<file path="config.mk">
export PLATFORM = asap7
export DESIGN_NAME = key_buffer_ctrl
export DESIGN_NICKNAME = d
export VERILOG_FILES = /design/src/rtl/key_buffer_ctrl.sv
export SDC_FILE = /design/constraint.sdc
export NUM_CORES = 1
export LEC_CHECK = 0
export ABC_AREA = 1
export BUFFER_PORTS_ARGS = -buffer_cell BUFx2_ASAP7_75t_R
export CAP_MARGIN = 30
export CORE_MARGIN = 3
export CORE_UTILIZATION = 35
export CORNER = BC
export CTS_CLUSTER_DIAMETER = 8
export DETAILED_ROUTE_END_ITERATION = 10
export SKIP_CTS_REPAIR_TIMING = 1
export SLEW_MARGIN = 30
export SYNTH_ARGS = -nofsm -noshare
export SYNTH_HDL_FRONTEND = slang
export SYNTH_SLANG_ARGS = --single-unit
</file>
<file path="constraint.sdc">
# times in ps, capacitances in fF
create_clock -name i_clk -period 430 [get_ports i_clk]
set_clock_uncertainty 10 [all_clocks]
set_input_delay 43 -clock i_clk [delete_from_list [all_inputs] [get_ports i_clk]]
set_output_delay 43 -clock i_clk [all_outputs]
set_load 0.5 [all_outputs]
</file>
<file path="src/rtl/key_buffer_ctrl.sv">
// ---------------------------------------------------------------------------
// key_buffer_ctrl
//
// Sequencer for the keypoint FIFO between the FAST/orientation stage and the
// BRIEF descriptor stage. It tracks the raster position of the BRIEF window and
// generates the insert (o_flag) and pop (o_hit) strobes for the keypoint shift
// buffer. It also keeps the occupancy count and flushes leftover keypoints at
// the end of each frame.
//
// Handshake semantics (all strobes are single-cycle and registered):
//   i_pix_valid  : one raster pixel is accepted in this cycle. The window
//                  position (x_cnt, y_cnt) refers to that pixel.
//   i_kp_valid   : a keypoint is offered in this cycle. It is either inserted
//                  (o_flag high in the next cycle) or dropped. There is no
//                  back-pressure.
//   o_hit        : the buffer pops its head in this cycle. o_desc_start marks
//                  pops whose patch is complete; drain pops do not set it.
//   o_flag/o_hit : may both be high in the same cycle. The buffer then shifts
//                  and inserts, so the occupancy is unchanged.
//
// Ports:
//   i_clk, i_rst_n     clock, asynchronous active-low reset
//   i_frame_start      pulse; the first pixel of a frame follows
//   i_pix_valid        raster pixel strobe
//   i_kp_valid         new keypoint strobe
//   i_head_x/i_head_y  coordinates of the oldest buffered keypoint
//   o_flag             buffer insert strobe
//   o_hit              buffer pop strobe
//   o_desc_start       start a descriptor for the popped head
//   o_count            buffer occupancy
//   o_full/o_empty     occupancy == DEPTH / == 0
//   o_frame_done       pulse when the end-of-frame drain has finished
//   o_seq_err          sticky; i_frame_start was seen outside IDLE
//   o_drop_cnt         saturating count of dropped keypoints (stats build)
//   o_peak_occ         peak occupancy in the current frame (stats build)
//
// Optional statistics: define KEY_BUFFER_CTRL_STATS_EN to build the drop and
// peak counters. Without it, o_drop_cnt and o_peak_occ are tied to zero.
// ---------------------------------------------------------------------------
module key_buffer_ctrl #(
  parameter int IMG_W      = 640,
  parameter int IMG_H      = 480,
  parameter int DELAY_ROWS = 15,
  parameter int DELAY_COLS = 15,
  parameter int DEPTH      = 60,
  parameter int OCC_W      = $clog2(DEPTH + 1)
) (
  input  logic             i_clk,
  input  logic             i_rst_n,
  input  logic             i_frame_start,
  input  logic             i_pix_valid,
  input  logic             i_kp_valid,
  input  logic [9:0]       i_head_x,
  input  logic [9:0]       i_head_y,
  output logic             o_flag,
  output logic             o_hit,
  output logic             o_desc_start,
  output logic [OCC_W-1:0] o_count,
  output logic             o_full,
  output logic             o_empty,
  output logic             o_frame_done,
  output logic             o_seq_err,
  output logic [15:0]      o_drop_cnt,
  output logic [OCC_W-1:0] o_peak_occ
);

  localparam logic [1:0] IDLE  = 2'd0;
  localparam logic [1:0] RUN   = 2'd1;
  localparam logic [1:0] DRAIN = 2'd2;

  localparam logic [9:0]       X_LAST    = 10'(IMG_W - 1);
  localparam logic [9:0]       Y_LAST    = 10'(IMG_H - 1);
  localparam logic [OCC_W-1:0] DEPTH_OCC = OCC_W'(DEPTH);

  logic [1:0] state, state_next;
  logic [9:0] x_cnt, x_next;
  logic [9:0] y_cnt, y_next;
  // Guard equals "o_hit is high in this cycle". While the buffer is shifting,
  // the head inputs are stale, so no pop decision may use them.
  logic       guard;

  logic [10:0]      tx, ty, x_ext, y_ext;
  logic             reached;
  logic             has_kp;
  logic             hit_next;
  logic             desc_next;
  logic             flag_next;
  logic             done_next;
  logic             drop;
  logic             clear_frame;
  logic [OCC_W-1:0] count_next;

  // Hit target. The 11-bit sums cannot wrap. A head whose target lies below
  // the last row never matches in RUN and is flushed during DRAIN.
  always_comb begin
    tx      = {1'b0, i_head_x} + 11'(DELAY_COLS);
    ty      = {1'b0, i_head_y} + 11'(DELAY_ROWS);
    x_ext   = {1'b0, x_cnt};
    y_ext   = {1'b0, y_cnt};
    reached = (y_ext > ty) || ((y_ext == ty) && (x_ext >= tx));
  end

  always_comb begin
    has_kp      = (o_count != '0);
    clear_frame = (state == IDLE) && i_frame_start;
    hit_next    = 1'b0;
    desc_next   = 1'b0;
    done_next   = 1'b0;
    case (state)
      RUN: begin
        hit_next  = has_kp && i_pix_valid && !guard && reached;
        desc_next = hit_next;
      end
      DRAIN: begin
        hit_next  = has_kp && !guard;
        done_next = !has_kp;
      end
      default: ;
    endcase
    // A pop issued in the same cycle frees a slot for the insert.
    flag_next = i_kp_valid && (state == RUN) &&
                ((o_count < DEPTH_OCC) || hit_next);
    drop      = i_kp_valid && !flag_next;
  end

  always_comb begin
    count_next = o_count;
    if (clear_frame) begin
      count_next = '0;
    end else if (flag_next && !hit_next) begin
      count_next = o_count + OCC_W'(1);
    end else if (hit_next && !flag_next) begin
      count_next = o_count - OCC_W'(1);
    end
  end

  // Raster position of the BRIEF window and the frame state machine.
  always_comb begin
    state_next = state;
    x_next     = x_cnt;
    y_next     = y_cnt;
    case (state)
      IDLE: begin
        if (i_frame_start) begin
          state_next = RUN;
          x_next     = '0;
          y_next     = '0;
        end
      end
      RUN: begin
        if (i_pix_valid) begin
          if (x_cnt == X_LAST) begin
            x_next = '0;
            if (y_cnt == Y_LAST) begin
              y_next     = '0;
              state_next = DRAIN;
            end else begin
              y_next = y_cnt + 10'd1;
            end
          end else begin
            x_next = x_cnt + 10'd1;
          end
        end
      end
      DRAIN: begin
        if (!has_kp) state_next = IDLE;
      end
      default: state_next = IDLE;
    endcase
  end

  always_ff @(posedge i_clk or negedge i_rst_n) begin
    if (!i_rst_n) begin
      state        <= IDLE;
      x_cnt        <= '0;
      y_cnt        <= '0;
      guard        <= 1'b0;
      o_flag       <= 1'b0;
      o_hit        <= 1'b0;
      o_desc_start <= 1'b0;
      o_count      <= '0;
      o_full       <= 1'b0;
      o_empty      <= 1'b0;
      o_frame_done <= 1'b0;
      o_seq_err    <= 1'b0;
    end else begin
      state        <= state_next;
      x_cnt        <= x_next;
      y_cnt        <= y_next;
      guard        <= hit_next;
      o_flag       <= flag_next;
      o_hit        <= hit_next;
      o_desc_start <= desc_next;
      o_count      <= count_next;
      o_full       <= (count_next == DEPTH_OCC);
      o_empty      <= (count_next == '0);
      o_frame_done <= done_next;
      if (i_frame_start && (state != IDLE)) o_seq_err <= 1'b1;
    end
  end

`ifdef KEY_BUFFER_CTRL_STATS_EN
  always_ff @(posedge i_clk or negedge i_rst_n) begin
    if (!i_rst_n) begin
      o_drop_cnt <= '0;
      o_peak_occ <= '0;
    end else begin
      if (drop && (o_drop_cnt != 16'hffff)) o_drop_cnt <= o_drop_cnt + 16'd1;
      if (clear_frame) begin
        o_peak_occ <= '0;
      end else if (count_next > o_peak_occ) begin
        o_peak_occ <= count_next;
      end
    end
  end
`else
  assign o_drop_cnt = '0;
  assign o_peak_occ = '0;
  logic unused_stats;
  assign unused_stats = drop;
`endif

endmodule

</file>
==> run summary, run 1 <==
CP Capture Type - register
first-pass GRT wire length - 1.71 mm
Worst setup SP type - register
Slew headroom - 63.7%
min-delay src - i_frame_start
placed cell area - 57.9 µm²
final setup fails - 0
gpl congestion - 0.519
core outline area - 144 µm²
Yosys top cell area share - 25.4%
Routed Antenna Nets - 0
CTS tree - done
M3 wire len - 501 µm
distinct cell type count after synthesis - 33
leading cell type in the layout, fill and taps excluded - INVx1
number of port buffers - 37
DRT M2 WL - 410 µm
logic gate share of total power - 58.0%
Root Driver - BUFx4
# fillers - 785
Max FO, Critical Path - 8
Hold Path Class - primary input to register
gr ovfl total - 0
drt wl/cell - 1.74 µm
remaining routing DRC violations - 0
P_leak - 32.1 nW
vias after detailed routing - 3,671
RSZ-0062 raised after global routing - false
diode count - 0
Initial Util - 36.2%
Synth area leaders - DFFASRHQNx1 (25%), NAND2x1 (8.2%), AOI21x1 (7.8%), NOR2x1 (7.7%), OAI21x1 (6.9%)
Least-Margin Pin Slew - 116 ps
Net Sw Frac - 47.4%
M4 wire length - 91 µm
CTS sink count - 35
TNS Setup - 0 ps
Req. time, crit path - 450 ps
die outline area - 332 µm²
vias per inst - 6.00
Clk pwr share - 13.2%
Max Cap Viol - 0
status - finished clean
pwr/cell area - 10,100 nW/µm²
Max Buffers Root-to-Sink - 2
DRT Wirelength - 1.06 mm
Die X - 18.2 µm
crit path DAT - 357 ps
final hold violation count - 0
Crit Path Class - register to register
cell taking the most area after synthesis - DFFASRHQNx1
die height - 18.2 µm
Yosys reg bits - 35
net load switching power - 281 µW
# rows - 44
post-route cell area - 58.6 µm²
internal power - 312 µW
fin crit share - 78.3%
vias in the first global route - 3,592
f_max - 2970 MHz
share of cells above drive strength 1 - 24.0%
largest net degree at the start of global routing - 36
minimum clock period - 337 ps
TritonCTS Buffers - 5
post-synthesis cell area - 52.2 µm²
yosys warns - 1
final core occ - 40.6%
H-tree depth - 2
syn avg cell area - 0.116 µm²
Flop pwr share - 28.8%
nets@finish - 548
critical path launch point - o_count[0]$_DFF_PN0_
Worst VDD drop - 0.00254 V
DRT Pass-1 Iters - 4
commonest non-fill, non-tap cells in the layout - INVx1 (80), NAND2x1 (49), NOR2x1 (46)
sequential share of the synthesized area - 25.4%
aggregate global-route resource usage - 3.90%
initial drt markers - 40
RR Startpoint - o_count[0]$_DFF_PN0_
Boundary Pins - 60
Area growth syn-to-layout - 12.2%
worst skew pair latency - 43 ps
Clock transition at path regs - 18 ps
Mapped Cells - 451
post-DP HPWL - 906 µm
Slew Viols, Final - 0
[power by group through the flow]
stage	clock network [mW]	logic (mW)	registers, mW
2_1_floorplan	0	0.310	0.165
3_3_place_gp	0	0.345	0.173
3_5_place_dp	0	0.347	0.174
4_1_cts	0.0793	0.348	0.171
5_1_grt	0.0824	0.365	0.173
6_report	0.0783	0.344	0.171
[critical path, cell delays in order, from the launching register on]
cell and delay [ps]:
DFFASRHQNx1 61, AND2x2 23, AND3x1 26, AND3x1 27
NOR2x1 11, AND2x2 17, INVx1 7, AOI21x1 12
AOI21x1 35, NAND3x2 28, NAND3x1 21, NAND2x1 15
NOR2x1 11, NAND2x1 8, NOR2x1 7
[registers in the layout (all words and copies together), names as in the netlist]
name	flops
o_frame_done	1
guard	1
o_count	6
o_flag	1
o_desc_start	1
x_cnt	10
o_seq_err	1
y_cnt	10
state	2
o_full	1
o_empty	1
[layout make-up]
class	instances	area [µm²]	area share [%]
multi-input cells	301	33.0	56.3
flip-flops and latches	35	13.3	22.6
inverters	86	3.86	6.59
repair buffers	37	2.70	4.60
well taps	88	2.57	4.38
tie cells	57	2.49	4.25
clock buffers	6	0.583	0.995
clock inverters	2	0.146	0.249
[path summary, 6_finish.rpt]
path / slack (ps) / endpoint / cells past startpoint
worst min-delay path: 5 / o_seq_err$_DFFE_PN0P_ / 2
min in group asynchronous: 10 / y_cnt[9]$_DFFE_PN0P_ / 1
worst max-delay path: 93 / o_full$_DFF_PN0_ / 14
max in group asynchronous: 378 / guard$_DFF_PN0_ / 1
worst min register to register: 38 / o_seq_err$_DFFE_PN0P_ / 2
worst max register to register: 93 / o_full$_DFF_PN0_ / 14
[per-layer routing]
metal  track usage [%]  share of wire (%)  vias to the layer above
M2                8.16                 39                     1991
M5                1.33                5.6                        0
M4                1.61                8.6                       42
M1                   -                  -                     1485
M6                   0                  0                        0
M3                7.83                 47                      153
M7                   0                  0                        -
[kinds of logic (layout without fill, tap and decap cells)]
kind of cell | Yosys count | after routing | share of synthesized area [%]
buf+inv | 113 | 131 | 11.3
simple gates | 177 | 177 | 34.8
fa+ha+maj | 1 | 1 | 0.251
flops | 35 | 35 | 25.4
xor+xnor | 20 | 20 | 6.17
compound gates | 103 | 103 | 21.9
other cells | 2 | 57 | 0.167
[Yosys cell counts]
| cell type | count |
|---|---|
| NAND3x2 | 2 |
| AO21x1 | 18 |
| INVx1 | 80 |
| AND2x2 | 22 |
| AOI211x1 | 1 |
| AO32x1 | 1 |
| NOR3x1 | 6 |
| BUFx6f | 1 |
| AND4x1 | 4 |
| NAND2x1 | 49 |
| OA211x2 | 4 |
| OR3x1 | 1 |
| INVx3 | 1 |
| OA21x2 | 11 |
| INVx2 | 5 |
| DFFASRHQNx1 | 35 |
| TIEHIx1 | 1 |
| TIELOx1 | 1 |
| NOR3x2 | 1 |
| XOR2x2 | 17 |
| AOI21x1 | 35 |
| AND5x1 | 1 |
| NAND2x2 | 7 |
| OAI21x1 | 31 |
| NOR2x1 | 46 |
| XOR2x1 | 1 |
| MAJx2 | 1 |
| NOR2x2 | 6 |
| XNOR2x2 | 2 |
| OA22x2 | 2 |
| AND3x1 | 21 |
| NAND3x1 | 11 |
| BUFx2 | 26 |
[per-stage QoR]
step           setup slack [ps]  power, mW  instances  hold slack (ps)
2_1_floorplan              90.9      0.475        506             16.1
3_3_place_gp               57.8      0.518        604             37.8
3_5_place_dp               53.7      0.520        604             38.1
4_1_cts                    93.6      0.598        612             4.82
5_1_grt                    78.5      0.621        612             4.32
6_report                   93.4      0.593        612             4.92
(Power assumes the default switching activity.)
==> run 2, diff against run 1 <==
ABC_AREA = 0   (was 1)
clock period = 274 ps   (was 430 ps; I/O delays follow)
==> run 2 against run 1 <==
Effect of this change:
- the run now ends with setup timing unresolved
- non-clock buffer count rose by 111
- sequential share of layout area fell by 2.7 points
- area after synthesis down 0.31%
- clock-buffer cell count increased by 1
- combinational power rose by 52%
- maximum frequency fell by 6.2%
- flip-flop and latch count did not move
- first-iteration DRC count grew to 2.7 times the previous value
- hold slack worse by 4.3 ps
- register-to-register slack got worse by 180 ps
- via count grew 21%
- synthesized cell count is 2.2% lower
- critical endpoint is now o_empty$_DFF_PN0_
- largest cell class unchanged
==> run summary, run 2 <==
status - finished, violations left
failing checks - setup timing
FF-to-FF setup slack - -85 ps
core outline area - 144 µm²
DRT Pass-1 Iters - 3
Max Used Layer - M5
final hold violation count - 0
Reg area - 13.3 µm²
yosys warns - 1
Max Buffers Root-to-Sink - 2
CP Capture Type - register
Hold Path Class - primary input to register
P_leak - 41.6 nW
syn avg cell area - 0.118 µm²
worst skew pair latency - 43 ps
commonest non-fill, non-tap cells in the layout - BUFx3 (107), INVx1 (54), BUFx2 (41)
Hold Path Depth - 2
Slew Viols, Final - 0
initial drt markers - 106
min-delay src - i_kp_valid
DRT Wirelength - 1.21 mm
pwr/cell area - 13,500 nW/µm²
Max Cap Viol - 0
footprint of the multi-input gates - 32.4 µm²
Die X - 18.2 µm
die height - 18.2 µm
# fillers - 782
M4 wire length - 98 µm
Synth area leaders - DFFASRHQNx1 (25%), BUFx2 (6.6%), OR3x1 (6.0%), AO21x1 (5.4%), INVx1 (4.6%)
Slew headroom - 61.0%
aggregate global-route resource usage - 4.36%
final setup fails - 12
Post-Place Cells - 674
f_max - 2790 MHz
final core occ - 46.1%
RSZ-0062 raised after global routing - true
sequential share of the synthesized area - 25.5%
Synth top cells by count - INVx1 (55), BUFx2 (47), OR3x1 (36)
Worst setup SP type - register
Area growth syn-to-layout - 27.7%
remaining routing DRC violations - 0
Mapped Cells - 441
CTS sink count - 35
Yosys reg bits - 35
Worst VDD drop - 0.00433 V
DRT M2 WL - 480 µm
RR Startpoint - y_cnt[0]$_DFFE_PN0P_
largest net degree at the start of global routing - 36
Clock transition at path regs - 20 ps
Initial Util - 36.1%
hold worst-path end - o_flag$_DFF_PN0_
share of cells above drive strength 1 - 44.2%
fin crit share - 131%
post-synthesis cell area - 52.1 µm²
Most used DFF post-synth - DFFASRHQNx1
nets@finish - 624
Tot Pwr - 898 µW
minimum clock period - 359 ps
CTS tree - done
Routed Antenna Nets - 0
worst flop-to-flop path endpoint - o_empty$_DFF_PN0_
first-pass GRT wire length - 1.93 mm
Least-Margin Pin Slew - 125 ps
vias per inst - 6.45
Root Driver - BUFx4
Max FO, Critical Path - 9
final hold slack - 0.643 ps
Boundary Pins - 60
post-synthesis async set-or-reset flop share - 100%
die outline area - 331 µm²
vias after detailed routing - 4,441
Yosys top cell area share - 25.5%
cell taking the most area after synthesis - DFFASRHQNx1
biggest regs - x_cnt (10), y_cnt (10), o_count (6)
leading cell type in the layout, fill and taps excluded - BUFx3
M3 wire len - 584 µm
post-DP HPWL - 1.00 mm
gpl congestion - 0.560
drt wl/cell - 1.76 µm
TritonCTS Buffers - 5
cells on worst reg2reg path - 11
Crit Path Class - register to register
vias in the first global route - 4,083
Req. time, crit path - 293 ps
H-tree depth - 2
gr ovfl total - 0
final worst slack - -84.8 ps
top-count cell post-synth - INVx1
number of port buffers - 37
crit path DAT - 378 ps
post-route insts no fill - 688
# rows - 44
distinct cell type count after synthesis - 41
diode count - 0
Setup WS pre-CTS - -90.0 ps
-- run 2: cell count changes after synthesis, sizes merged, moves of 14 or more --
| cell | previous run | this run |
|---|---|---|
| OR3 | 1 | 36 |
| OAI21 | 31 | 14 |
| INV | 86 | 56 |
| OR2 | 0 | 14 |
| BUF | 27 | 52 |
| NOR2 | 52 | 12 |
| AO21 | 18 | 32 |
| NAND2 | 56 | 16 |
| AOI21 | 35 | 5 |
-- run 2: kinds of logic (layout without fill, tap and decap cells) --
logic type                 count (synthesis)  count (layout)  synth area share, %
and+or+nand+nor                          160             160                 29.3
buffers and inverters                    108             212                 12.5
xor gates and xnor gates                  18              18                 5.54
DFF                                       35              35                 25.5
other                                      2              57                0.168
AOI/OAI and AO/OA                        114             114                 26.0
adders and majority gates                  4               4                 1.01
-- run 2: per-layer routing --
layer / GRT usage [%] / vias up
M4: 1.56 / 43
M2: 9.58 / 2445
M1: - / 1779
M5: 0.992 / 0
M3: 8.86 / 174
M6: 0 / 0
M7: 0 / -
-- run 2: report_power, final --
| group | leakage (nW) | internal [mW] | switching, mW |
|---|---|---|---|
| registers | 3.86 | 0.201 | 0.0284 |
| clock network | 0.718 | 0.0752 | 0.0720 |
| logic | 37.0 | 0.283 | 0.238 |
| total | 41.6 | 0.559 | 0.339 |
-- run 2: per-stage QoR --
step	setup TNS, ps	area (µm²)
6_report	-594	66.5
5_1_grt	-687	66.5
4_1_cts	-625	65.9
3_5_place_dp	-634	65.0
3_3_place_gp	-608	65.0
2_1_floorplan	-473	54.6
-- run 2: how the worst max path moves through the flow --
stage,startpoint,endpoint,slack [ps]
floorplan,y_cnt[0]$_DFFE_PN0P_,o_full$_DFF_PN0_,-83
global placement,i_head_y[3],o_full$_DFF_PN0_,-87
detailed placement,i_head_y[3],o_full$_DFF_PN0_,-90
CTS,y_cnt[0]$_DFFE_PN0P_,o_full$_DFF_PN0_,-88
global route,y_cnt[0]$_DFFE_PN0P_,o_empty$_DFF_PN0_,-91
finish,y_cnt[0]$_DFFE_PN0P_,o_empty$_DFF_PN0_,-85
-- run 2: final cells by class --
cell class	instances	area share, %
Timing Repair Buffer	148	18.7
Sequential cell	35	20.0
Clock buffer	7	1.23
Clock inverter	1	0.132
Tie cell	57	3.75
Inverter	56	3.73
Tap cell	88	3.86
Multi-Input combinational cell	296	48.7
-- run 2: critical path, stage by stage, from the launching register on --
cell and delay, ps:
DFFASRHQNx1 52, BUFx3 21, OR3x1 23, OA211x2 28, OA211x2 33, OA21x2 19
OR4x1 27, AND5x2 25, OAI21x1 27, AND5x1 34, OR3x1 14, AND5x1 30
